File: src/rtl/rmw_long_latency_rd_sched_if.sv
// Interface bundling the requester, table-read and response signals of the
// long-latency read scheduler.
//   slave  : the scheduler side (takes requests and completions, drives grants,
//            table reads, responses and status)
//   master : the environment side (requesters and the table lookup engine)
// Signals:
//   req_vld_r / req_id_r        per-requester read request and table index
//   req_rdy_w                   one-hot combinational grant
//   tbl_rd_r / _id_r / _itag_r  registered table read strobe, index, issue tag
//   tbl_rd_word_vld_r / _word_r / _ctag_r   table completion
//   rsp_vld_r / rsp_word_r / rsp_tag_r      registered routed completion
//   busy_r / err_r              any tag outstanding / sticky unallocated-completion
interface rmw_long_latency_rd_sched_if #(
    parameter int N_REQ  = 4,
    parameter int TAG_W  = 3,
    parameter int ID_W   = 8,
    parameter int WORD_W = 32
);
    logic [N_REQ-1:0]      req_vld_r;
    logic [N_REQ*ID_W-1:0] req_id_r;
    logic [N_REQ-1:0]      req_rdy_w;
    logic                  tbl_rd_r;
    logic [ID_W-1:0]       tbl_rd_id_r;
    logic [TAG_W-1:0]      tbl_rd_itag_r;
    logic                  tbl_rd_word_vld_r;
    logic [WORD_W-1:0]     tbl_rd_word_r;
    logic [TAG_W-1:0]      tbl_rd_ctag_r;
    logic [N_REQ-1:0]      rsp_vld_r;
    logic [WORD_W-1:0]     rsp_word_r;
    logic [TAG_W-1:0]      rsp_tag_r;
    logic                  busy_r;
    logic                  err_r;

    modport slave (
        input  req_vld_r, req_id_r, tbl_rd_word_vld_r, tbl_rd_word_r, tbl_rd_ctag_r,
        output req_rdy_w, tbl_rd_r, tbl_rd_id_r, tbl_rd_itag_r,
               rsp_vld_r, rsp_word_r, rsp_tag_r, busy_r, err_r
    );

    modport master (
        output req_vld_r, req_id_r, tbl_rd_word_vld_r, tbl_rd_word_r, tbl_rd_ctag_r,
        input  req_rdy_w, tbl_rd_r, tbl_rd_id_r, tbl_rd_itag_r,
               rsp_vld_r, rsp_word_r, rsp_tag_r, busy_r, err_r
    );
endinterface

File: src/rtl/rmw_long_latency_rd_sched.sv
// Long-latency table read scheduler.
// Shares one table read port between N_REQ requesters: round-robin picks one
// requester per cycle, allocates the lowest free in-flight tag, issues the read
// one cycle later, and routes each out-of-order completion back to the
// requester owning its tag.
// Ports:
//   clk  clock
//   rst  synchronous reset, active-low (0 = reset)
//   bus  slave side of rmw_long_latency_rd_sched_if (requests, grants, table
//        read, completions, responses, busy/err status)
module rmw_long_latency_rd_sched #(
    parameter int N_REQ  = 4,
    parameter int TAG_W  = 3,
    parameter int ID_W   = 8,
    parameter int WORD_W = 32
) (
    input  logic                        clk,
    input  logic                        rst,
    rmw_long_latency_rd_sched_if.slave  bus
);
    localparam int NT    = 1 << TAG_W;
    localparam int OWN_W = (N_REQ > 1) ? $clog2(N_REQ) : 1;

    logic [NT-1:0]    tag_busy_r;
    logic [OWN_W-1:0] owner_r [NT];
    logic [OWN_W-1:0] rr_ptr_r;

    logic [OWN_W-1:0] win_idx_s;
    logic [TAG_W-1:0] free_idx_s;
    logic             grant_s;
    logic             cmp_hit_s;
    logic             cmp_miss_s;
    logic [NT-1:0]    tag_set_s;
    logic [NT-1:0]    tag_clr_s;
    logic [NT-1:0]    tag_busy_nxt_s;

    // Requester index at a given distance above base, wrapping at N_REQ.
    function automatic logic [OWN_W-1:0] rr_idx(input logic [OWN_W-1:0] base, input int ofs);
        rr_idx = OWN_W'((int'(base) + ofs) % N_REQ);
    endfunction

    // Round-robin winner and lowest free tag; searching downward lets the
    // closest candidate overwrite the farther ones.
    always_comb begin
        win_idx_s  = rr_ptr_r;
        free_idx_s = {TAG_W{1'b0}};
        for (int k = N_REQ - 1; k >= 0; k--) begin
            win_idx_s = bus.req_vld_r[rr_idx(rr_ptr_r, k)] ? rr_idx(rr_ptr_r, k) : win_idx_s;
        end
        for (int t = NT - 1; t >= 0; t--) begin
            free_idx_s = tag_busy_r[t] ? free_idx_s : TAG_W'(t);
        end
    end

    // Grant qualification and tag-set bookkeeping; the completing tag is only
    // freed, never reallocated on the same edge, since allocation looks at the
    // pre-edge busy vector.
    always_comb begin
        grant_s        = rst && (|bus.req_vld_r) && !(&tag_busy_r);
        cmp_hit_s      = bus.tbl_rd_word_vld_r && tag_busy_r[bus.tbl_rd_ctag_r];
        cmp_miss_s     = bus.tbl_rd_word_vld_r && !tag_busy_r[bus.tbl_rd_ctag_r];
        tag_set_s      = {NT{1'b0}};
        tag_clr_s      = {NT{1'b0}};
        bus.req_rdy_w  = {N_REQ{1'b0}};
        if (grant_s) begin
            tag_set_s     = {{(NT-1){1'b0}}, 1'b1} << free_idx_s;
            bus.req_rdy_w = {{(N_REQ-1){1'b0}}, 1'b1} << win_idx_s;
        end else begin
            tag_set_s     = {NT{1'b0}};
            bus.req_rdy_w = {N_REQ{1'b0}};
        end
        if (cmp_hit_s) begin
            tag_clr_s = {{(NT-1){1'b0}}, 1'b1} << bus.tbl_rd_ctag_r;
        end else begin
            tag_clr_s = {NT{1'b0}};
        end
        tag_busy_nxt_s = (tag_busy_r & ~tag_clr_s) | tag_set_s;
    end

    // Tag state, issue, completion routing and status registers.
    always_ff @(posedge clk) begin
        if (!rst) begin
            tag_busy_r        <= {NT{1'b0}};
            rr_ptr_r          <= {OWN_W{1'b0}};
            for (int t = 0; t < NT; t++) begin
                owner_r[t] <= {OWN_W{1'b0}};
            end
            bus.tbl_rd_r      <= 1'b0;
            bus.tbl_rd_id_r   <= {ID_W{1'b0}};
            bus.tbl_rd_itag_r <= {TAG_W{1'b0}};
            bus.rsp_vld_r     <= {N_REQ{1'b0}};
            bus.rsp_word_r    <= {WORD_W{1'b0}};
            bus.rsp_tag_r     <= {TAG_W{1'b0}};
            bus.busy_r        <= 1'b0;
            bus.err_r         <= 1'b0;
        end else begin
            tag_busy_r <= tag_busy_nxt_s;
            bus.busy_r <= |tag_busy_nxt_s;
            if (grant_s) begin
                bus.tbl_rd_r          <= 1'b1;
                bus.tbl_rd_id_r       <= bus.req_id_r[int'(win_idx_s) * ID_W +: ID_W];
                bus.tbl_rd_itag_r     <= free_idx_s;
                owner_r[free_idx_s]   <= win_idx_s;
                rr_ptr_r              <= rr_idx(win_idx_s, 1);
            end else begin
                bus.tbl_rd_r <= 1'b0;
            end
            if (cmp_hit_s) begin
                bus.rsp_vld_r  <= {{(N_REQ-1){1'b0}}, 1'b1} << owner_r[bus.tbl_rd_ctag_r];
                bus.rsp_word_r <= bus.tbl_rd_word_r;
                bus.rsp_tag_r  <= bus.tbl_rd_ctag_r;
            end else begin
                bus.rsp_vld_r  <= {N_REQ{1'b0}};
            end
            if (cmp_miss_s) begin
                bus.err_r <= 1'b1;
            end else begin
                bus.err_r <= bus.err_r;
            end
        end
    end
endmodule

File: src/flat_wrapper.sv
// flat-port wrapper written by rule: the top's interface ports become plain ports
module rmw_long_latency_rd_sched_flat 
#(
    parameter int N_REQ  = 4,
    parameter int TAG_W  = 3,
    parameter int ID_W   = 8,
    parameter int WORD_W = 32
)
  (clk, rst, bus_req_vld_r, bus_req_id_r, bus_tbl_rd_word_vld_r, bus_tbl_rd_word_r, bus_tbl_rd_ctag_r, bus_req_rdy_w, bus_tbl_rd_r, bus_tbl_rd_id_r, bus_tbl_rd_itag_r, bus_rsp_vld_r, bus_rsp_word_r, bus_rsp_tag_r, bus_busy_r, bus_err_r);
  rmw_long_latency_rd_sched_if #(.N_REQ(N_REQ), .TAG_W(TAG_W), .ID_W(ID_W), .WORD_W(WORD_W)) bus_i ();
  input  logic clk;
  input  logic rst;
  input wire logic [$bits(bus_i.req_vld_r)-1:0] bus_req_vld_r;
  input wire logic [$bits(bus_i.req_id_r)-1:0] bus_req_id_r;
  input wire logic [$bits(bus_i.tbl_rd_word_vld_r)-1:0] bus_tbl_rd_word_vld_r;
  input wire logic [$bits(bus_i.tbl_rd_word_r)-1:0] bus_tbl_rd_word_r;
  input wire logic [$bits(bus_i.tbl_rd_ctag_r)-1:0] bus_tbl_rd_ctag_r;
  output wire logic [$bits(bus_i.req_rdy_w)-1:0] bus_req_rdy_w;
  output wire logic [$bits(bus_i.tbl_rd_r)-1:0] bus_tbl_rd_r;
  output wire logic [$bits(bus_i.tbl_rd_id_r)-1:0] bus_tbl_rd_id_r;
  output wire logic [$bits(bus_i.tbl_rd_itag_r)-1:0] bus_tbl_rd_itag_r;
  output wire logic [$bits(bus_i.rsp_vld_r)-1:0] bus_rsp_vld_r;
  output wire logic [$bits(bus_i.rsp_word_r)-1:0] bus_rsp_word_r;
  output wire logic [$bits(bus_i.rsp_tag_r)-1:0] bus_rsp_tag_r;
  output wire logic [$bits(bus_i.busy_r)-1:0] bus_busy_r;
  output wire logic [$bits(bus_i.err_r)-1:0] bus_err_r;
  assign bus_i.req_vld_r = bus_req_vld_r;
  assign bus_i.req_id_r = bus_req_id_r;
  assign bus_i.tbl_rd_word_vld_r = bus_tbl_rd_word_vld_r;
  assign bus_i.tbl_rd_word_r = bus_tbl_rd_word_r;
  assign bus_i.tbl_rd_ctag_r = bus_tbl_rd_ctag_r;
  assign bus_req_rdy_w = bus_i.req_rdy_w;
  assign bus_tbl_rd_r = bus_i.tbl_rd_r;
  assign bus_tbl_rd_id_r = bus_i.tbl_rd_id_r;
  assign bus_tbl_rd_itag_r = bus_i.tbl_rd_itag_r;
  assign bus_rsp_vld_r = bus_i.rsp_vld_r;
  assign bus_rsp_word_r = bus_i.rsp_word_r;
  assign bus_rsp_tag_r = bus_i.rsp_tag_r;
  assign bus_busy_r = bus_i.busy_r;
  assign bus_err_r = bus_i.err_r;
  rmw_long_latency_rd_sched #(.N_REQ(N_REQ), .TAG_W(TAG_W), .ID_W(ID_W), .WORD_W(WORD_W)) u_core (.clk(clk), .rst(rst), .bus(bus_i));
endmodule
File: config.mk
export PLATFORM = ihp-sg13g2
export DESIGN_NAME = rmw_long_latency_rd_sched_flat
export DESIGN_NICKNAME = d
export VERILOG_FILES = /design/src/rtl/rmw_long_latency_rd_sched_if.sv /design/src/rtl/rmw_long_latency_rd_sched.sv /design/src/flat_wrapper.sv
export SDC_FILE = /design/constraint.sdc
export NUM_CORES = 1
export LEC_CHECK = 0
export ABC_AREA = 1
export BUFFER_PORTS_ARGS = -buffer_cell sg13g2_buf_2
export CAP_MARGIN = 30
export CORE_ASPECT_RATIO = 1.4
export CORE_MARGIN = 20
export CORE_UTILIZATION = 45
export DETAILED_ROUTE_END_ITERATION = 16
export HOLD_SLACK_MARGIN = 0.06
export PLACE_DENSITY = 0.71
export SYNTH_ARGS = -nofsm -noshare
export SYNTH_HDL_FRONTEND = slang
export SYNTH_SLANG_ARGS = --single-unit
File: constraint.sdc
create_clock -name clk -period 2.4 [get_ports clk]
set_input_delay 0.12 -clock clk [delete_from_list [all_inputs] [get_ports clk]]
set_output_delay 0.12 -clock clk [all_outputs]
set_load 0.01 [all_outputs]
File: ihp-sg13g2_excerpts/config.mk
# From ihp-sg13g2/config.mk (excerpt)
# The design's config.mk overrides what is set with ?=.
export DONT_USE_CELLS += \
sg13g2_lgcp_1 \
sg13g2_sighold \
sg13g2_slgcp_1 \
sg13g2_dfrbp_2
export IO_PLACER_V ?= Metal2
export IO_PLACER_H ?= Metal3
export MIN_ROUTING_LAYER    ?= Metal2
export MAX_ROUTING_LAYER    ?= Metal5
File: ihp-sg13g2_excerpts/tech.lef
# From ihp-sg13g2/lef/sg13g2_tech.lef (excerpt)
LAYER Metal1
  TYPE ROUTING ;
  DIRECTION HORIZONTAL ;
  PITCH 0.42 ;
  WIDTH 0.16 ;
END Metal1
LAYER Metal2
  TYPE ROUTING ;
  DIRECTION VERTICAL ;
  PITCH 0.48 ;
  WIDTH 0.20 ;
END Metal2
LAYER Metal3
  TYPE ROUTING ;
  DIRECTION HORIZONTAL ;
  PITCH 0.42 ;
  WIDTH 0.20 ;
END Metal3
LAYER Metal4
  TYPE ROUTING ;
  DIRECTION VERTICAL ;
  PITCH 0.48 ;
  WIDTH 0.20 ;
END Metal4
LAYER Metal5
  TYPE ROUTING ;
  DIRECTION HORIZONTAL ;
  PITCH 0.42 ;
  WIDTH 0.20 ;
END Metal5
# From ihp-sg13g2/lef/sg13g2_stdcell.lef (excerpt)
SITE CoreSite
  CLASS CORE ;
  SIZE 0.48 BY 3.78 ;
END CoreSite
File: ihp-sg13g2_excerpts/setRC.tcl
# From ihp-sg13g2/setRC.tcl (excerpt)
# kohm/um and pF/um, for estimates until the routed wires are extracted.
set_layer_rc -layer Metal2 -resistance 2.53519E-03 -capacitance 1.69121E-04
set_layer_rc -layer Metal3 -resistance 1.54329E-03 -capacitance 1.82832E-04
set_layer_rc -layer Metal4 -resistance 6.31424E-04 -capacitance 1.66454E-04
set_layer_rc -layer Metal5 -resistance 6.84051E-04 -capacitance 8.57431E-05
set_wire_rc -signal -resistance 2.07259E-03 -capacitance 1.73072E-04
set_wire_rc -clock -resistance 2.48603E-03 -capacitance 1.44812E-04
File: ihp-sg13g2_excerpts/cells.lib
/* An excerpt, not the whole library; the values are those that the flow read. Cells: for some kinds
   of gate, the type with the most total area after synthesis of the first run. It also covers part
   of the worst setup path after layout of the first run. Delay tables are given for some arcs of
   that path. Further tables are examples, with their first few index points only. Other cells,
   attributes and tables are omitted. */
/* ihp-sg13g2/lib/sg13g2_stdcell_typ_1p20V_25C.lib */
library (sg13g2_stdcell_typ_1p20V_25C) {
  delay_model : table_lookup;
  capacitive_load_unit (1,pf);
  leakage_power_unit : "1pW";
  time_unit : "1ns";
  voltage_unit : "1V";
  nom_temperature : 25;
  nom_voltage : 1.2;
  operating_conditions (sg13g2_stdcell_typ_1p20V_25C) {
    process : 1;
    temperature : 25;
    voltage : 1.2;
  }
  lu_table_template (TIMING_DELAY_7x7ds1) {
    variable_1 : input_net_transition;
    variable_2 : total_output_net_capacitance;
  }
  power_lut_template (passive_POWER_7x1ds1) {
    variable_1 : input_transition_time;
  }
  cell (sg13g2_buf_1) {
    area : 7.2576;
    pin (X) {
      direction : "output";
      function : "A";
      timing () {
        related_pin : "A";
        timing_sense : positive_unate;
        timing_type : combinational;
        cell_fall (TIMING_DELAY_7x7ds1) {
          index_1 ("0.0186, 0.0966, 0.174, 0.3294, 0.6408, 1.263, 2.5074");
          index_2 ("0.001, 0.0234, 0.039, 0.0648, 0.108, 0.18, 0.3");
          values ( \
            "0.0526983, 0.107891, 0.142774, 0.200168, 0.296146, 0.455843, 0.722237", \
            "0.0854813, 0.142136, 0.177085, 0.234525, 0.330515, 0.491617, 0.756459", \
            "0.105421, 0.163464, 0.198522, 0.256115, 0.352066, 0.511884, 0.778005", \
            "0.132725, 0.194589, 0.229552, 0.287209, 0.383192, 0.54323, 0.809102", \
            "0.16867, 0.237272, 0.27227, 0.32979, 0.425438, 0.585066, 0.851331", \
            "0.212305, 0.292907, 0.329177, 0.387075, 0.482603, 0.641712, 0.908017", \
            "0.262584, 0.362418, 0.402889, 0.463657, 0.559591, 0.719389, 0.985341" \
          );
        }
      }
    }
    pin (A) {
      direction : "input";
      capacitance : 0.00226339;
    }
  }
  cell (sg13g2_dfrbpq_1) {
    area : 48.9888;
    cell_leakage_power : 510.516;
    pin (Q) {
      direction : "output";
      function : "IQ";
    }
    pin (CLK) {
      direction : "input";
      capacitance : 0.00276968;
      internal_power () {
        rise_power (passive_POWER_7x1ds1) {
          index_1 ("0.0186, 0.0966");
          values ( \
            "0.0110468, 0.0106605" \
          );
        }
      }
    }
    pin (D) {
      direction : "input";
      capacitance : 0.00141962;
    }
    pin (RESET_B) {
      direction : "input";
      capacitance : 0.00508666;
    }
    ff (IQ,IQN) {
      clear : "RESET_B'";
      clocked_on : "CLK";
      next_state : "D";
    }
  }
  cell (sg13g2_nand2_1) {
    area : 7.2576;
    cell_leakage_power : 81.2456;
    pin (Y) {
      direction : "output";
      function : "!(A*B)";
    }
    pin (A) {
      direction : "input";
      capacitance : 0.00288593;
    }
    pin (B) {
      direction : "input";
      capacitance : 0.00297812;
    }
  }
  cell (sg13g2_nand2_2) {
    area : 10.8864;
    pin (Y) {
      direction : "output";
      function : "!(A*B)";
      timing () {
        related_pin : "A";
        timing_sense : negative_unate;
        timing_type : combinational;
        cell_fall (TIMING_DELAY_7x7ds1) {
          index_1 ("0.0186, 0.0966, 0.174, 0.3294, 0.6408, 1.263, 2.5074");
          index_2 ("0.001, 0.0468, 0.078, 0.1296, 0.216, 0.36, 0.6");
          values ( \
            "0.027759, 0.128487, 0.194985, 0.3049, 0.488909, 0.795165, 1.30555", \
            "0.0486642, 0.169885, 0.237191, 0.347275, 0.531201, 0.837848, 1.34838", \
            "0.0604594, 0.205843, 0.277278, 0.388975, 0.572965, 0.879277, 1.39052", \
            "0.0763355, 0.262417, 0.345925, 0.467489, 0.655471, 0.962134, 1.4726", \
            "0.099341, 0.346731, 0.452737, 0.598365, 0.809961, 1.12933, 1.64114", \
            "0.131764, 0.467953, 0.607116, 0.796369, 1.05556, 1.42464, 1.97195", \
            "0.178595, 0.631576, 0.82412, 1.07624, 1.41814, 1.88283, 2.53313" \
          );
        }
      }
    }
    pin (A) {
      direction : "input";
      capacitance : 0.00559162;
    }
    pin (B) {
      direction : "input";
      capacitance : 0.00571313;
    }
  }
  cell (sg13g2_o21ai_1) {
    area : 9.072;
    cell_leakage_power : 126.64;
    pin (Y) {
      direction : "output";
      function : "!((A1+A2)*B1)";
    }
    pin (A1) {
      direction : "input";
      capacitance : 0.00337155;
    }
    pin (A2) {
      direction : "input";
      capacitance : 0.0033406;
    }
    pin (B1) {
      direction : "input";
      capacitance : 0.00320963;
    }
  }
}
# ---- After elaboration in Yosys (flattened, before gate mapping)
# Memories as Yosys holds them, arrays and structs flattened.
# Cells that the tools add are included.
# Widths: inputs -> output; s select.
dict set report word_totals {
  ram_bits 16
  input_bits 74
  mem_count 1
  ff_bits 63
  elab_cells 71
  output_inout_bits 57
}
# name depth word_bits read_ports rd_clocked_by_memory_dff write_ports line
set mem_list {}
lappend mem_list {u_core.owner_r 8 2 1 0 8 rmw_long_latency_rd_sched.sv:25} ;# logic [OWN_W-1:0] owner_r [NT];
dict set report classes {
  shifts 5
  bitwise 3
  n_reduce_logical 11
  order_cmp 5
  addsub 4
  mux 32
}
# operator count
set ops {}
lappend ops {{$shiftx 32x6->8} 1}
lappend ops {{$mux 3} 9}
lappend ops {{$mux 8} 2}
lappend ops {{$shl 1x3->8 const A} 2}
lappend ops {{$lt 2x3->1 const B} 4}
lappend ops {{$mux 1} 10}
lappend ops {{$mux 2} 5}
lappend ops {{$and 8x8->8} 1}
lappend ops {{$bmux 1 s2} 4}
lappend ops {{$not 8->8} 1}
lappend ops {{$or 8x8->8} 1}
lappend ops {{$reduce_and 8->1} 1}
lappend ops {{$reduce_or 8->1} 1}
lappend ops {{$shl 1x2->4 const A} 2}
lappend ops {{$add 2x1->2 const B} 2}
lappend ops {{$add 2x2->2 const B} 2}
lappend ops {{$logic_and 1x1->1} 4}
lappend ops {{$lt 3x4->1 const B} 1}
lappend ops {{$mux 4} 1}
lappend ops {{$reduce_or 4->1} 1}
lappend ops {{$bmux 1 s3} 1}
lappend ops {{$logic_not 1->1} 2}
lappend ops {{$reduce_and 2->1} 1}
lappend ops {{$reduce_or 2->1} 1}

# ---- Logic depth before layout (Yosys ltp)
# Gate-level depths: netlist of the first run.
dict set report depth {
  word_depth 12
  ltp_mapped 16
}

# ---- Worst setup path before layout of the first run
# Ideal clock, no wire load.
dict set report synth_path {
  path_type {reg-to-reg}
  start {register u_core.rr_ptr_r[0]}
  end {register u_core.rr_ptr_r[1]}
  setup_slack_ns 1.150
  n_path_buf 3
  arrival_time_ns 1.127
  path_stages_with_launch 14
  t_required_ns 2.277
  path_cell_list {dfrbpq_1 -> buf_8 -> xor2_1 -> nand2b_1 -> nand2_1 -> nand2_2 -> nand2_2 -> nand2_1 -> nand2_1 -> buf_4 -> buf_8 -> nor3_2 -> nor2_1 -> a21oi_1}
}
dict set report synth_via {
  elab_chain_cells 8
  elab_cells_between_ends 16
}
# item line
set synth_lines {}
lappend synth_lines {{start, declared} rmw_long_latency_rd_sched.sv:26} ;# logic [OWN_W-1:0] rr_ptr_r;
lappend synth_lines {{start signal, assigned} rmw_long_latency_rd_sched.sv:84} ;# rr_ptr_r <= {OWN_W{1'b0}};
lappend synth_lines {{start signal, assigned} rmw_long_latency_rd_sched.sv:104} ;# rr_ptr_r <= rr_idx(win_idx_s, 1);
lappend synth_lines {{$add 2x2->2} rmw_long_latency_rd_sched.sv:39} ;# rr_idx = OWN_W'((int'(base) + ofs) % N_REQ);
lappend synth_lines {{$bmux 1 s2} rmw_long_latency_rd_sched.sv:48} ;# win_idx_s = bus.req_vld_r[rr_idx(rr_ptr_r, k)] ? rr_idx(rr_ptr_r, k) : win_idx_s;
lappend synth_lines {{$mux 1 (not written as such)} rmw_long_latency_rd_sched.sv:48}
lappend synth_lines {{$mux 2 (3 in a row)} rmw_long_latency_rd_sched.sv:48}
lappend synth_lines {{$mux 2 (*)} rmw_long_latency_rd_sched.sv:48}
lappend synth_lines {{$add 2x1->2 (*)} rmw_long_latency_rd_sched.sv:39}
# Every way passes the cells marked *; elsewhere a longest branch is shown, timed or not. The select of a mux whose other input is x is not followed.
# A chain may end at the register's enable or synchronous reset.

# ---- Final worst setup path of the first run
dict set report layout_path {
  start {input port bus_tbl_rd_ctag_r[0]}
  end {register, netlist name u_core.bus.rsp_word_r[23]}
}
dict set report layout_via {
  elab_chain_cells 3
}
# item line
set layout_lines {}
lappend layout_lines {{start, declared} flat_wrapper.sv:17} ;# input wire logic [$bits(bus_i.tbl_rd_ctag_r)-1:0] bus_tbl_rd_ctag_r;
lappend layout_lines {{$bmux 1 s3} rmw_long_latency_rd_sched.sv:60} ;# cmp_hit_s = bus.tbl_rd_word_vld_r && tag_busy_r[bus.tbl_rd_ctag_r];
lappend layout_lines {{$mux 1 (not written as such)} rmw_long_latency_rd_sched.sv:60}
lappend layout_lines {{$logic_and 1x1->1} rmw_long_latency_rd_sched.sv:60}
# Every way passes these cells. The select of a mux whose other input is x is not followed.

# ---- Use of the excerpt's cells after synthesis of the first run
# lib_cell count total_area_um2
set synth_cells_by_type {}
lappend synth_cells_by_type {dfrbpq_1 79 3870.1}
lappend synth_cells_by_type {o21ai_1 65 589.7}
lappend synth_cells_by_type {nand2_1 79 573.4}
lappend synth_cells_by_type {buf_1 19 137.9}
lappend synth_cells_by_type {nand2_2 6 65.3}
lappend synth_cells_by_type {{other types (22)} 275 2356.8}
lappend synth_cells_by_type {total 523 7593.1}

# ---- Cell delays on the worst setup path of the routed design of the first run
# With extracted wires. A load is pins plus wire; the timer also models wire resistance, so a delay can differ from the table's value at that load.
dict set report layout_launch {
  path_type {input-to-reg}
  port_arrival_ns 0.1200
}
# lib_cell arc edges wire_delay_in_ns input_slew_ns load_pF arc_delay_ns out_arrival_ns
set layout_path_arcs {}
lappend layout_path_arcs {dlygate4sd3_1 A->X fall->fall 0.0000 0.0001 0.0039 0.3589 0.4790}
lappend layout_path_arcs {buf_2 A->X fall->fall 0.0000 0.0395 0.0329 0.1137 0.5927}
lappend layout_path_arcs {nor2_2 A->Y fall->rise 0.0002 0.0624 0.0400 0.1718 0.7647}
lappend layout_path_arcs {nand2_2 A->Y rise->fall 0.0006 0.1787 0.0086 0.0853 0.8506}
lappend layout_path_arcs {nor2b_1 B_N->Y fall->fall 0.0001 0.0621 0.0032 0.0829 0.9336}
lappend layout_path_arcs {nand2_1 B->Y fall->rise 0.0000 0.0252 0.0047 0.0393 0.9729}
lappend layout_path_arcs {nand3_1 B->Y rise->fall 0.0000 0.0325 0.0329 0.2514 1.2244}
lappend layout_path_arcs {buf_1 A->X fall->fall 0.0005 0.2844 0.0294 0.1989 1.4238}
lappend layout_path_arcs {buf_1 A->X fall->fall 0.0003 0.0994 0.0240 0.1441 1.5682}
lappend layout_path_arcs {buf_1 A->X fall->fall 0.0003 0.0811 0.0284 0.1463 1.7148}
lappend layout_path_arcs {o21ai_1 A2->Y fall->rise 0.0002 0.0938 0.0101 0.1536 1.8685}
lappend layout_path_arcs {a21oi_1 B1->Y rise->fall 0.0002 0.1368 0.0068 0.0730 1.9417}
dict set report layout_path_end {
  arrival_time_ns 1.9418
  t_required_ns 2.5680
  setup_slack_ns 0.6262
}

==> results.toml, run 1 <==
[detailed_routing]
detailedRoute.firstIterationViolations = 214
route.antenna.remaining_nets = 0
routed-via-count = 4166
post_drt_wl_per_cell_um = 22.8
totalWireLength_um = 17800
firstDrtPassIters = 4
vias_per_cell = 5.33
post_route_drc_violation_count = 0

[finish]
final_area_um2 = 10500
antenna-diode-count = 0
area_delta_synth_final_pct = 38.7
nNetsFinal = 856
final_core_utilization_pct = 65.3
fin_cells = 781
final_layout_size_suffix_gt1_share_pct = 21.1

[synthesis]
synth_warnings = 1
yosys_register_bits = 79
yosys-top-cells-count = "79 x sg13g2_dfrbpq_1, 79 x sg13g2_nand2_1, 65 x sg13g2_o21ai_1"
yosysTopAreaCell = "sg13g2_dfrbpq_1"
synth_top_area_share_pct = 51.0
syn_inst = 523
synth_area_um2 = 7590
synth_cell_type_count = 27
ys.flop_type = "sg13g2_dfrbpq_1"
post_synth.cell_area_avg_um2 = 14.5
yosysSeqAreaShare_pct = 51.0
synth.top_cells.by_area = "sg13g2_dfrbpq_1 51%, sg13g2_o21ai_1 7.8%, sg13g2_nand2_1 7.6%"

[clocking]
cts_buffer_count = 17
worst_skew_pair.late_latency_ns = 0.30
post_cts_resized = 0
clk_sink_count = 79
cts_tree = "done"
cts_post_setup_buffers_inserted = 0
clkSlewWorstSetupHoldPaths_ns = 0.03
cts_hold_buf = 34
clock_tree.root_cell = "sg13g2_buf_8"
htree_levels = 4
deepest_clock_path_buffer_count = 2

[setup_path]
setup.worst_path.end = "u_core.bus.rsp_word_r[23]$_SDFFE_PN0P_"
critical_path_launch_point_type = "primary input"
worst-endpoint-arrival_ns = 1.94
crit_path_start = "bus_tbl_rd_ctag_r[0]"
reg2reg_to = "u_core.bus.tbl_rd_id_r[1]$_SDFFE_PN0P_"
cp_max_fo = 8
critPathRequiredTime_ns = 2.57
endpoint_kind = "flop"
r2r_start = "u_core.rr_ptr_r[0]$_SDFFE_PN0P_"
r2r_slack_ns = 0.71
timing_worst_setup_path_type = "primary input to flop"
worst-r2r-cell-count = 12

[placement]
place_inst = 729
gpl.final_weighted_congestion = 0.584
dp_hpwl_um = 13600
placed_area_um2 = 9220
numPortBuffers = 130

[timing]
pins_over_their_fanout_limit = 1
max_clock_freq_mhz = 564
count_of_final_max_slew_check_failures = 0
unrepaired_setup_endpoints_after_global_routing = "false"
slew_headroom_pct = 86.1
final.min_clock_period_ns = 1.77
setup_viol_count_final = 0
final-hold-violation-count = 0
timing_worst_slew_pin_value_ns = 0.347
fin_crit_sh_pct = 73.9
finClkSkew_ns = 0.00975
timing.setup.tns_ns = 0

[global_routing]
largest_net_degree_at_the_start_of_global_routing = 17
grt_first_pass_wirelength_um = 27300
grt_remaining_overflow = 0
first_global_vias = 4098
antenna_found_initial = 0
groute.usage.overall_pct = 8.61

[min_path]
hold_class = "primary input to flop"

[floorplan]
tap_cells = 0
floorplan.die.width_um = 150
rows = 39
design.die.area_um2 = 29000
design.core.area_um2 = 16100
top_level_ports = 131
initial_utilization_pct = 47.1
fp.dieH_um = 194

[run_status]
run_status = "finished with violations"
failed_checks = "max-fanout violations"

[power]
p_per_area_nw_per_um2 = 378
irDropWorstVdd_v = 0.00613
static-leakage-power_nw = 423
total_power_mw = 3.98

[job]
cap_viol_max_count = 0
-- per-layer routing --
metal / routed length (um) / part of all wire, % / vias to the layer above / GRT usage (%)
Metal1: - / - / 2214 / -
Metal2: 9780 / 55 / 1841 / 23.5
Metal3: 7340 / 41 / 111 / 12.2
Metal4: 689 / 3.9 / 0 / 0.0160
Metal5: 0 / 0 / - / 0
-- power breakdown --
part / internal (mW) / switching [mW]
Sequential: 1.90 / 0.0376
Combinational: 0.251 / 0.382
Clock: 0.997 / 0.410
Total: 3.15 / 0.829
-- worst min-delay path by stage --
| stage | startpoint | to | slack, ns | cells past startpoint |
|---|---|---|---|---|
| final | bus_tbl_rd_word_vld_r | u_core.bus.err_r$_SDFFE_PN0P_ | 0.08 | 3 |
| after global routing | bus_req_id_r[25] | u_core.bus.tbl_rd_id_r[1]$_SDFFE_PN0P_ | 0.08 | 5 |
| after CTS | bus_tbl_rd_word_vld_r | u_core.bus.err_r$_SDFFE_PN0P_ | 0.07 | 3 |
| after detailed placement | u_core.bus.rsp_word_r[27]$_SDFFE_PN0P_ | u_core.bus.rsp_word_r[27]$_SDFFE_PN0P_ | 0.28 | 2 |
| after global placement | u_core.bus.rsp_word_r[17]$_SDFFE_PN0P_ | u_core.bus.rsp_word_r[17]$_SDFFE_PN0P_ | 0.27 | 2 |
| after floorplan | rst | u_core.bus.err_r$_SDFFE_PN0P_ | 0.22 | 2 |
-- layout make-up --
cell class                 instances  area, um2
fill                             808       5600
sequential                        79       3870
multi-input combinational        353       3060
timing repair buffer             194       1950
clock buffer                      17        749
tie                               79        573
inverter                          58        323
clock inverter                     1       5.44
-- sequential cells by signal (all words and copies together), names as in the netlist --
register / cells
u_core.bus.rsp_word_r: 32
u_core.owner_r: 16
u_core.bus.tbl_rd_id_r: 8
u_core.tag_busy_r: 8
u_core.bus.rsp_vld_r: 4
u_core.bus.rsp_tag_r: 3
u_core.bus.tbl_rd_itag_r: 3
u_core.rr_ptr_r: 2
u_core.bus.busy_r: 1
u_core.bus.err_r: 1
u_core.bus.tbl_rd_r: 1
-- metrics by stage --
step	setup WS [ns]	hold slack, ns
after CTS	0.589	0.0714
after global routing	0.445	0.0762
after global placement	0.785	0.275
final	0.626	0.0762
after floorplan	1.15	0.220
after detailed placement	0.681	0.278
-- kinds of logic (layout without fill, tap and decap cells) --
kind of cell | Yosys count | count (layout) | synth area share, %
AND/OR/NAND/NOR | 222 | 222 | 24.4
buffers and inverters | 90 | 270 | 8.67
flip-flops | 79 | 79 | 51.0
other | 1 | 79 | 0.0956
AO/OA/AOI/OAI | 130 | 130 | 15.7
XOR/XNOR | 1 | 1 | 0.191
-- worst max-delay path: stages --
cell	delay [ns]
sg13g2_dlygate4sd3_1	0.36
sg13g2_buf_2	0.11
sg13g2_nor2_2	0.17
sg13g2_nand2_2	0.09
sg13g2_nor2b_1	0.08
sg13g2_nand2_1	0.04
sg13g2_nand3_1	0.25
sg13g2_buf_1	0.20
sg13g2_buf_1	0.14
sg13g2_buf_1	0.15
sg13g2_o21ai_1	0.15
sg13g2_a21oi_1	0.07
-- layout by cell type, fill, tap and decap left out, types with 6 or more instances in the layout --
| cell type | count |
|---|---|
| sg13g2_nand2_2 | 6 |
| sg13g2_buf_2 | 130 |
| sg13g2_dfrbpq_1 | 79 |
| sg13g2_nor2b_1 | 19 |
| sg13g2_tiehi | 79 |
| sg13g2_o21ai_1 | 65 |
| sg13g2_a21oi_1 | 60 |
| sg13g2_dlygate4sd3_1 | 34 |
| sg13g2_inv_1 | 57 |
| sg13g2_nor2_2 | 6 |
| sg13g2_nand2_1 | 79 |
| sg13g2_buf_1 | 30 |
| sg13g2_nand3_1 | 58 |
| sg13g2_nor2_1 | 38 |
| sg13g2_buf_16 | 16 |
Power figures use the tool's default switching activity.
==> run 2, diff against run 1 <==
==> constraint.sdc (replaced) <==
create_clock -name clk -period 1.78 [get_ports clk]
set_input_delay 0.089 -clock clk [delete_from_list [all_inputs] [get_ports clk]]
set_output_delay 0.089 -clock clk [all_outputs]
set_load 0.01 [all_outputs]
==> run 2 against run 1 <==
Against the previous run:
- the flow still finishes with violations (max-fanout violations)
- wire length rose by 3.2%
- clock skew fell by 0.0035 ns
- via count rose by 1.5%
- die area did not move
- critical path type is now flop to output port
==> results.toml, run 2 (synthesized netlist as in run 1, its figures left out) <==
[min_path]
min_delay_worst_endpoint = "u_core.bus.tbl_rd_id_r[3]$_SDFFE_PN0P_"
hold_depth = 5
hold_class = "primary input to flop"
timing.hold.worst.start = "bus_req_id_r[11]"

[floorplan]
initial_utilization_pct = 47.1
design.core.area_um2 = 16100
design.die.area_um2 = 29000
floorplan.die.width_um = 150
tap_cells = 0
rows = 39
fp.dieH_um = 194
top_level_ports = 131

[setup_path]
cp_max_fo = 8
critical-path-top-delay-family = "simple AND/OR/NAND/NOR gates"
worst-r2r-cell-count = 14
reg2reg_to = "u_core.bus.tbl_rd_id_r[0]$_SDFFE_PN0P_"
crit_path_cell_trace = "buf_1, xor2_1, nand2b_1, nand2_1, nand2_2, nand2_2, nand2_1, nand2_2, nor3_1, buf_2"
critPathSlowestCell = "sg13g2_dfrbpq_1"
crit_top_cell = "sg13g2_nand2_2"
cp_slowest_stage_delay_ns = 0.21
critical_path_buffers_and_inverters = 2
endpoint_kind = "output port"
worst-endpoint-arrival_ns = 1.54
r2r_start = "u_core.rr_ptr_r[0]$_SDFFE_PN0P_"
timing_worst_setup_path_type = "flop to output port"
critPathRequiredTime_ns = 1.69
r2r_slack_ns = 0.16
critical_path_launch_point_type = "flop"

[timing]
timing_worst_slew_pin_value_ns = 0.292
layout_setup_ws_ns = 0.147
fin_crit_sh_pct = 91.7
count_of_final_max_slew_check_failures = 0
setup_viol_count_final = 0
final.min_clock_period_ns = 1.63
max_clock_freq_mhz = 613
finClkSkew_ns = 0.00622
final-hold-violation-count = 0
pins_over_their_fanout_limit = 1
timing.setup.tns_ns = 0
slew_headroom_pct = 88.4

[placement]
dp_hpwl_um = 14000
pre_cts_ws_ns = 0.138
gpl.final_weighted_congestion = 0.592
numPortBuffers = 130

[detailed_routing]
detailedRoute.firstIterationViolations = 290
routed-via-count = 4227
post_route_drc_violation_count = 0
route.antenna.remaining_nets = 0
totalWireLength_um = 18400
post_drt_wl_per_cell_um = 23.2
vias_per_cell = 5.33
firstDrtPassIters = 5

[power]
static-leakage-power_nw = 412
p_per_area_nw_per_um2 = 504
clockPowerShare_pct = 35.3
power.sequential.fraction_pct = 48.5
irDropWorstVdd_v = 0.00536
switching_share_pct = 20.9
power.net_switching_mw = 1.12
power_frac_comb_pct = 16.1
power_report.internal_total_mw = 4.25

[finish]
layout_commonest_cell = "sg13g2_buf_2"
multi_input_area_um2 = 3060
regMostFlops = "u_core.bus.rsp_word_r"
final_core_utilization_pct = 66.1
nNetsFinal = 868
number_of_flip_flops_under_the_largest_register_name = 32
area_delta_synth_final_pct = 40.5
layout.cells.most_common_list = "136 x sg13g2_buf_2, 79 x sg13g2_dfrbpq_1, 79 x sg13g2_tiehi"
antenna-diode-count = 0
final_layout_size_suffix_gt1_share_pct = 21.8
largestRegisters = "u_core.bus.rsp_word_r (32), u_core.owner_r (16)"
fillCellCount = 829
regArea_um2 = 3870

[global_routing]
first_global_vias = 4164
antenna_found_initial = 0
largest_net_degree_at_the_start_of_global_routing = 17
grt_first_pass_wirelength_um = 28000
groute.usage.overall_pct = 8.74
grt_remaining_overflow = 0

[clocking]
clock_tree.root_cell = "sg13g2_buf_8"
cts_tree = "done"
worst_skew_pair.late_latency_ns = 0.30
htree_levels = 4
cts_buffer_count = 17
clk_sink_count = 79
cts_post_setup_buffers_inserted = 0
clkSlewWorstSetupHoldPaths_ns = 0.03
deepest_clock_path_buffer_count = 2

[run_status]
failed_checks = "max-fanout violations"
run_status = "finished with violations"

[job]
cap_viol_max_count = 0
[run 2: stage by stage]
step           hold WS [ns]  instances  cell area, um2  power, mW
3_3_place_gp          0.274        738            9300       3.41
6_report             0.0689        793           10700       5.38
5_1_grt              0.0726        793           10700       5.59
2_1_floorplan         0.189        601            8160       3.20
3_5_place_dp          0.278        738            9300       3.43
4_1_cts              0.0600        793           10700       5.39
[run 2: what timing repair did]
item | in CTS | in global routing
hold endpoints to repair | 38 | 0
setup endpoints to repair | 0 | 7
resized for setup | 0 | 2
hold buffers | 37 | 0
[run 2: area by class of cell]
| class | count | share of cell area (%) |
|---|---|---|
| Timing Repair Buffer | 206 | 19.5 |
| Clock inverter | 1 | 0.0510 |
| Inverter | 58 | 3.03 |
| Clock buffer | 17 | 7.02 |
| Multi-Input combinational cell | 353 | 28.7 |
| Sequential cell | 79 | 36.3 |
| Tie cell | 79 | 5.38 |
[run 2: worst max path at each step]
| stage | startpoint | to | slack, ns | cells past startpoint |
|---|---|---|---|---|
| 2_1_floorplan | u_core.rr_ptr_r[0]$_SDFFE_PN0P_ | u_core.rr_ptr_r[1]$_SDFFE_PN0P_ | 0.53 | 13 |
| 3_3_place_gp | u_core.rr_ptr_r[0]$_SDFFE_PN0P_ | u_core.bus.tbl_rd_id_r[0]$_SDFFE_PN0P_ | 0.23 | 14 |
| 3_5_place_dp | u_core.rr_ptr_r[0]$_SDFFE_PN0P_ | u_core.bus.tbl_rd_id_r[0]$_SDFFE_PN0P_ | 0.14 | 14 |
| 4_1_cts | u_core.rr_ptr_r[0]$_SDFFE_PN0P_ | bus_req_rdy_w[3] | 0.06 | 10 |
| 5_1_grt | u_core.rr_ptr_r[0]$_SDFFE_PN0P_ | bus_req_rdy_w[2] | -0.003 | 12 |
| 6_report | u_core.rr_ptr_r[0]$_SDFFE_PN0P_ | bus_req_rdy_w[3] | 0.15 | 10 |
[run 2: metal layers]
| layer | wire [um] | GRT usage [%] |
|---|---|---|
| Metal2 | 10300 | 24.3 |
| Metal3 | 7380 | 12.1 |
| Metal4 | 699 | 0 |
| Metal5 | 0 | 0 |
[run 2: worst min-delay path: cells and delay by family]
kind	cells	cell delay [ns]
buf+inv	1	0.05
simple gates	4	0.16
[run 2: power groups by stage]
stage	sequential [mW]	combinational, mW	clock (mW)
6_report	2.61	0.867	1.90
4_1_cts	2.61	0.853	1.93
5_1_grt	2.62	0.965	2.01
2_1_floorplan	2.63	0.576	0
3_5_place_dp	2.63	0.799	0
3_3_place_gp	2.63	0.783	0
==> run 3, diff against run 2 <==
--- a/config.mk
+++ b/config.mk
@@ -6,7 +6,7 @@
 export NUM_CORES = 1
 export LEC_CHECK = 0
 export ABC_AREA = 1
-export BUFFER_PORTS_ARGS = -buffer_cell sg13g2_buf_2
+export BUFFER_PORTS_ARGS = -buffer_cell sg13g2_buf_4
 export CAP_MARGIN = 30
 export CORE_ASPECT_RATIO = 1.4
 export CORE_MARGIN = 20
==> run 3 against run 2 <==
Against the previous run:
- sequential cell count is the same
- die area is the same
- final area grew 6.2%
- the run still ends with max-fanout violations unresolved
- setup slack gained 0.014 ns
- clock-buffer cell count is the same
- register-to-register slack gained 0.07 ns
- critical path depth grew 2
- non-clock buffer count shrank 2
- total power grew 2.0%
- wire length is essentially flat
==> results.toml, run 3 (synthesized netlist as in run 1, its figures left out) <==
[run_status]
run_status = "finished with violations"
failed_checks = "max-fanout violations"

[setup_path]
crit_path_cell_trace = "buf_2, nor2_1, a21oi_1, nand2_1, nand2_1, nand2_2, nand2_2, nand2_1, nand2_2, nand2_2, nor2_1, buf_4"
critical-path-top-delay-family = "simple AND/OR/NAND/NOR gates"
cp_max_fo = 8
critPathRequiredTime_ns = 1.69
crit_top_cell = "sg13g2_nand2_2"
critical_path_buffers_and_inverters = 2
timing_worst_setup_path_type = "flop to output port"
critical_path_launch_point_type = "flop"
endpoint_kind = "output port"
cp_slowest_stage_delay_ns = 0.22
worst-endpoint-arrival_ns = 1.53
critPathSlowestCell = "sg13g2_dfrbpq_1"

[global_routing]
largest_net_degree_at_the_start_of_global_routing = 17
antenna_found_initial = 0
grt_first_pass_wirelength_um = 28100
grt_remaining_overflow = 0
groute.usage.overall_pct = 8.81
first_global_vias = 4198

[placement]
dp_hpwl_um = 14500
numPortBuffers = 130
gpl.final_weighted_congestion = 0.579

[power]
p_per_area_nw_per_um2 = 484
irDropWorstVdd_v = 0.00730
static-leakage-power_nw = 395

[timing]
timing_worst_slew_pin_value_ns = 0.297
timing.setup.tns_ns = 0
pins_over_their_fanout_limit = 1
final-hold-violation-count = 0
finClkSkew_ns = 0.00464
max_clock_freq_mhz = 618
final.min_clock_period_ns = 1.62
unrepaired_setup_endpoints_after_global_routing = "false"
slew_headroom_pct = 88.2
fin_crit_sh_pct = 91.0
count_of_final_max_slew_check_failures = 0
setup_viol_count_final = 0
whs_ns = 0.0731

[floorplan]
top_level_ports = 131
fp.dieH_um = 194
initial_utilization_pct = 47.1
design.core.area_um2 = 16100
design.die.area_um2 = 29000
rows = 39
tap_cells = 0
floorplan.die.width_um = 150

[clocking]
cts_tree = "done"
worst_skew_pair.late_latency_ns = 0.29
cts_buffer_count = 17
deepest_clock_path_buffer_count = 2
htree_levels = 4
clkSlewWorstSetupHoldPaths_ns = 0.03
clk_sink_count = 79
clock_tree.root_cell = "sg13g2_buf_8"

[min_path]
hold_class = "primary input to flop"

[detailed_routing]
metal4_wirelength_um = 634
vias_per_cell = 5.32
routed-wl-metal3_um = 7550
metal2Wirelength_um = 10200
post_drt_wl_per_cell_um = 23.3
detailedRoute.firstIterationViolations = 262
firstDrtPassIters = 4
totalWireLength_um = 18400
routed-via-count = 4205
post_route_drc_violation_count = 0
route.antenna.remaining_nets = 0

[finish]
final_layout_size_suffix_gt1_share_pct = 21.6
antenna-diode-count = 0
largestRegisters = "u_core.bus.rsp_word_r (32), u_core.owner_r (16)"
nNetsFinal = 866
regMostFlops = "u_core.bus.rsp_word_r"
layout_commonest_cell = "sg13g2_buf_4"
number_of_flip_flops_under_the_largest_register_name = 32
layout.cells.most_common_list = "130 x sg13g2_buf_4, 79 x sg13g2_dfrbpq_1, 79 x sg13g2_tiehi"
area_delta_synth_final_pct = 49.2

[job]
cap_viol_max_count = 0
[run 3: routing by layer]
| layer | up-vias | GRT usage, % | share of wire (%) |
|---|---|---|---|
| Metal5 | - | 0 | 0.0054 |
| Metal4 | 2 | 0.0320 | 3.4 |
| Metal3 | 118 | 12.7 | 41 |
| Metal2 | 1845 | 23.8 | 55 |
| Metal1 | 2240 | - | - |
[run 3: timing repair]
action	CTS	global route
hold endpoints to repair	36	0
setup buffers	0	2
resized for setup	0	3
hold buffers	35	0
setup endpoints to repair	0	11
[run 3: area by class of cell]
cell class,count,area [um2]
multi-input cells,353,3060
flip-flops and latches,79,3870
tie cells,79,573
clock inverters,1,5.44
clock buffers,17,749
repair buffers,204,2750
fillers,751,4800
inverters,58,323
[run 3: path summary, 6_finish.rpt]
path	startpoint	end	slack, ns	cells past startpoint
min	bus_req_id_r[7]	u_core.bus.tbl_rd_id_r[7]$_SDFFE_PN0P_	0.07	5
min reg2reg	u_core.bus.rsp_word_r[11]$_SDFFE_PN0P_	u_core.bus.rsp_word_r[11]$_SDFFE_PN0P_	0.29	2
max	u_core.rr_ptr_r[0]$_SDFFE_PN0P_	bus_req_rdy_w[2]	0.16	12
max reg2reg	u_core.rr_ptr_r[0]$_SDFFE_PN0P_	u_core.bus.tbl_rd_id_r[6]$_SDFFE_PN0P_	0.23	14
[run 3: power breakdown]
part / switching, mW / internal [mW]
registers: 0.0494 / 2.56
clock network: 0.570 / 1.34
logic: 0.530 / 0.428
[run 3: through the flow]
step / total power [mW] / util [%] / setup slack (ns) / instances / cell area (um2)
after CTS: 5.49 / 70.1 / 0.0537 / 789 / 11300
after global routing: 5.68 / 70.2 / 0.00487 / 791 / 11300
after global placement: 3.51 / 61.9 / 0.212 / 736 / 9980
final: 5.48 / 70.2 / 0.161 / 791 / 11300
after detailed placement: 3.52 / 61.9 / 0.172 / 736 / 9980
after floorplan: 3.20 / - / 0.530 / 601 / 8160
[run 3: tightest hold or removal path, delay by kind of cell]
family                 cells  cell delay, ns
buffers and inverters      1            0.06
and+or+nand+nor            4            0.18
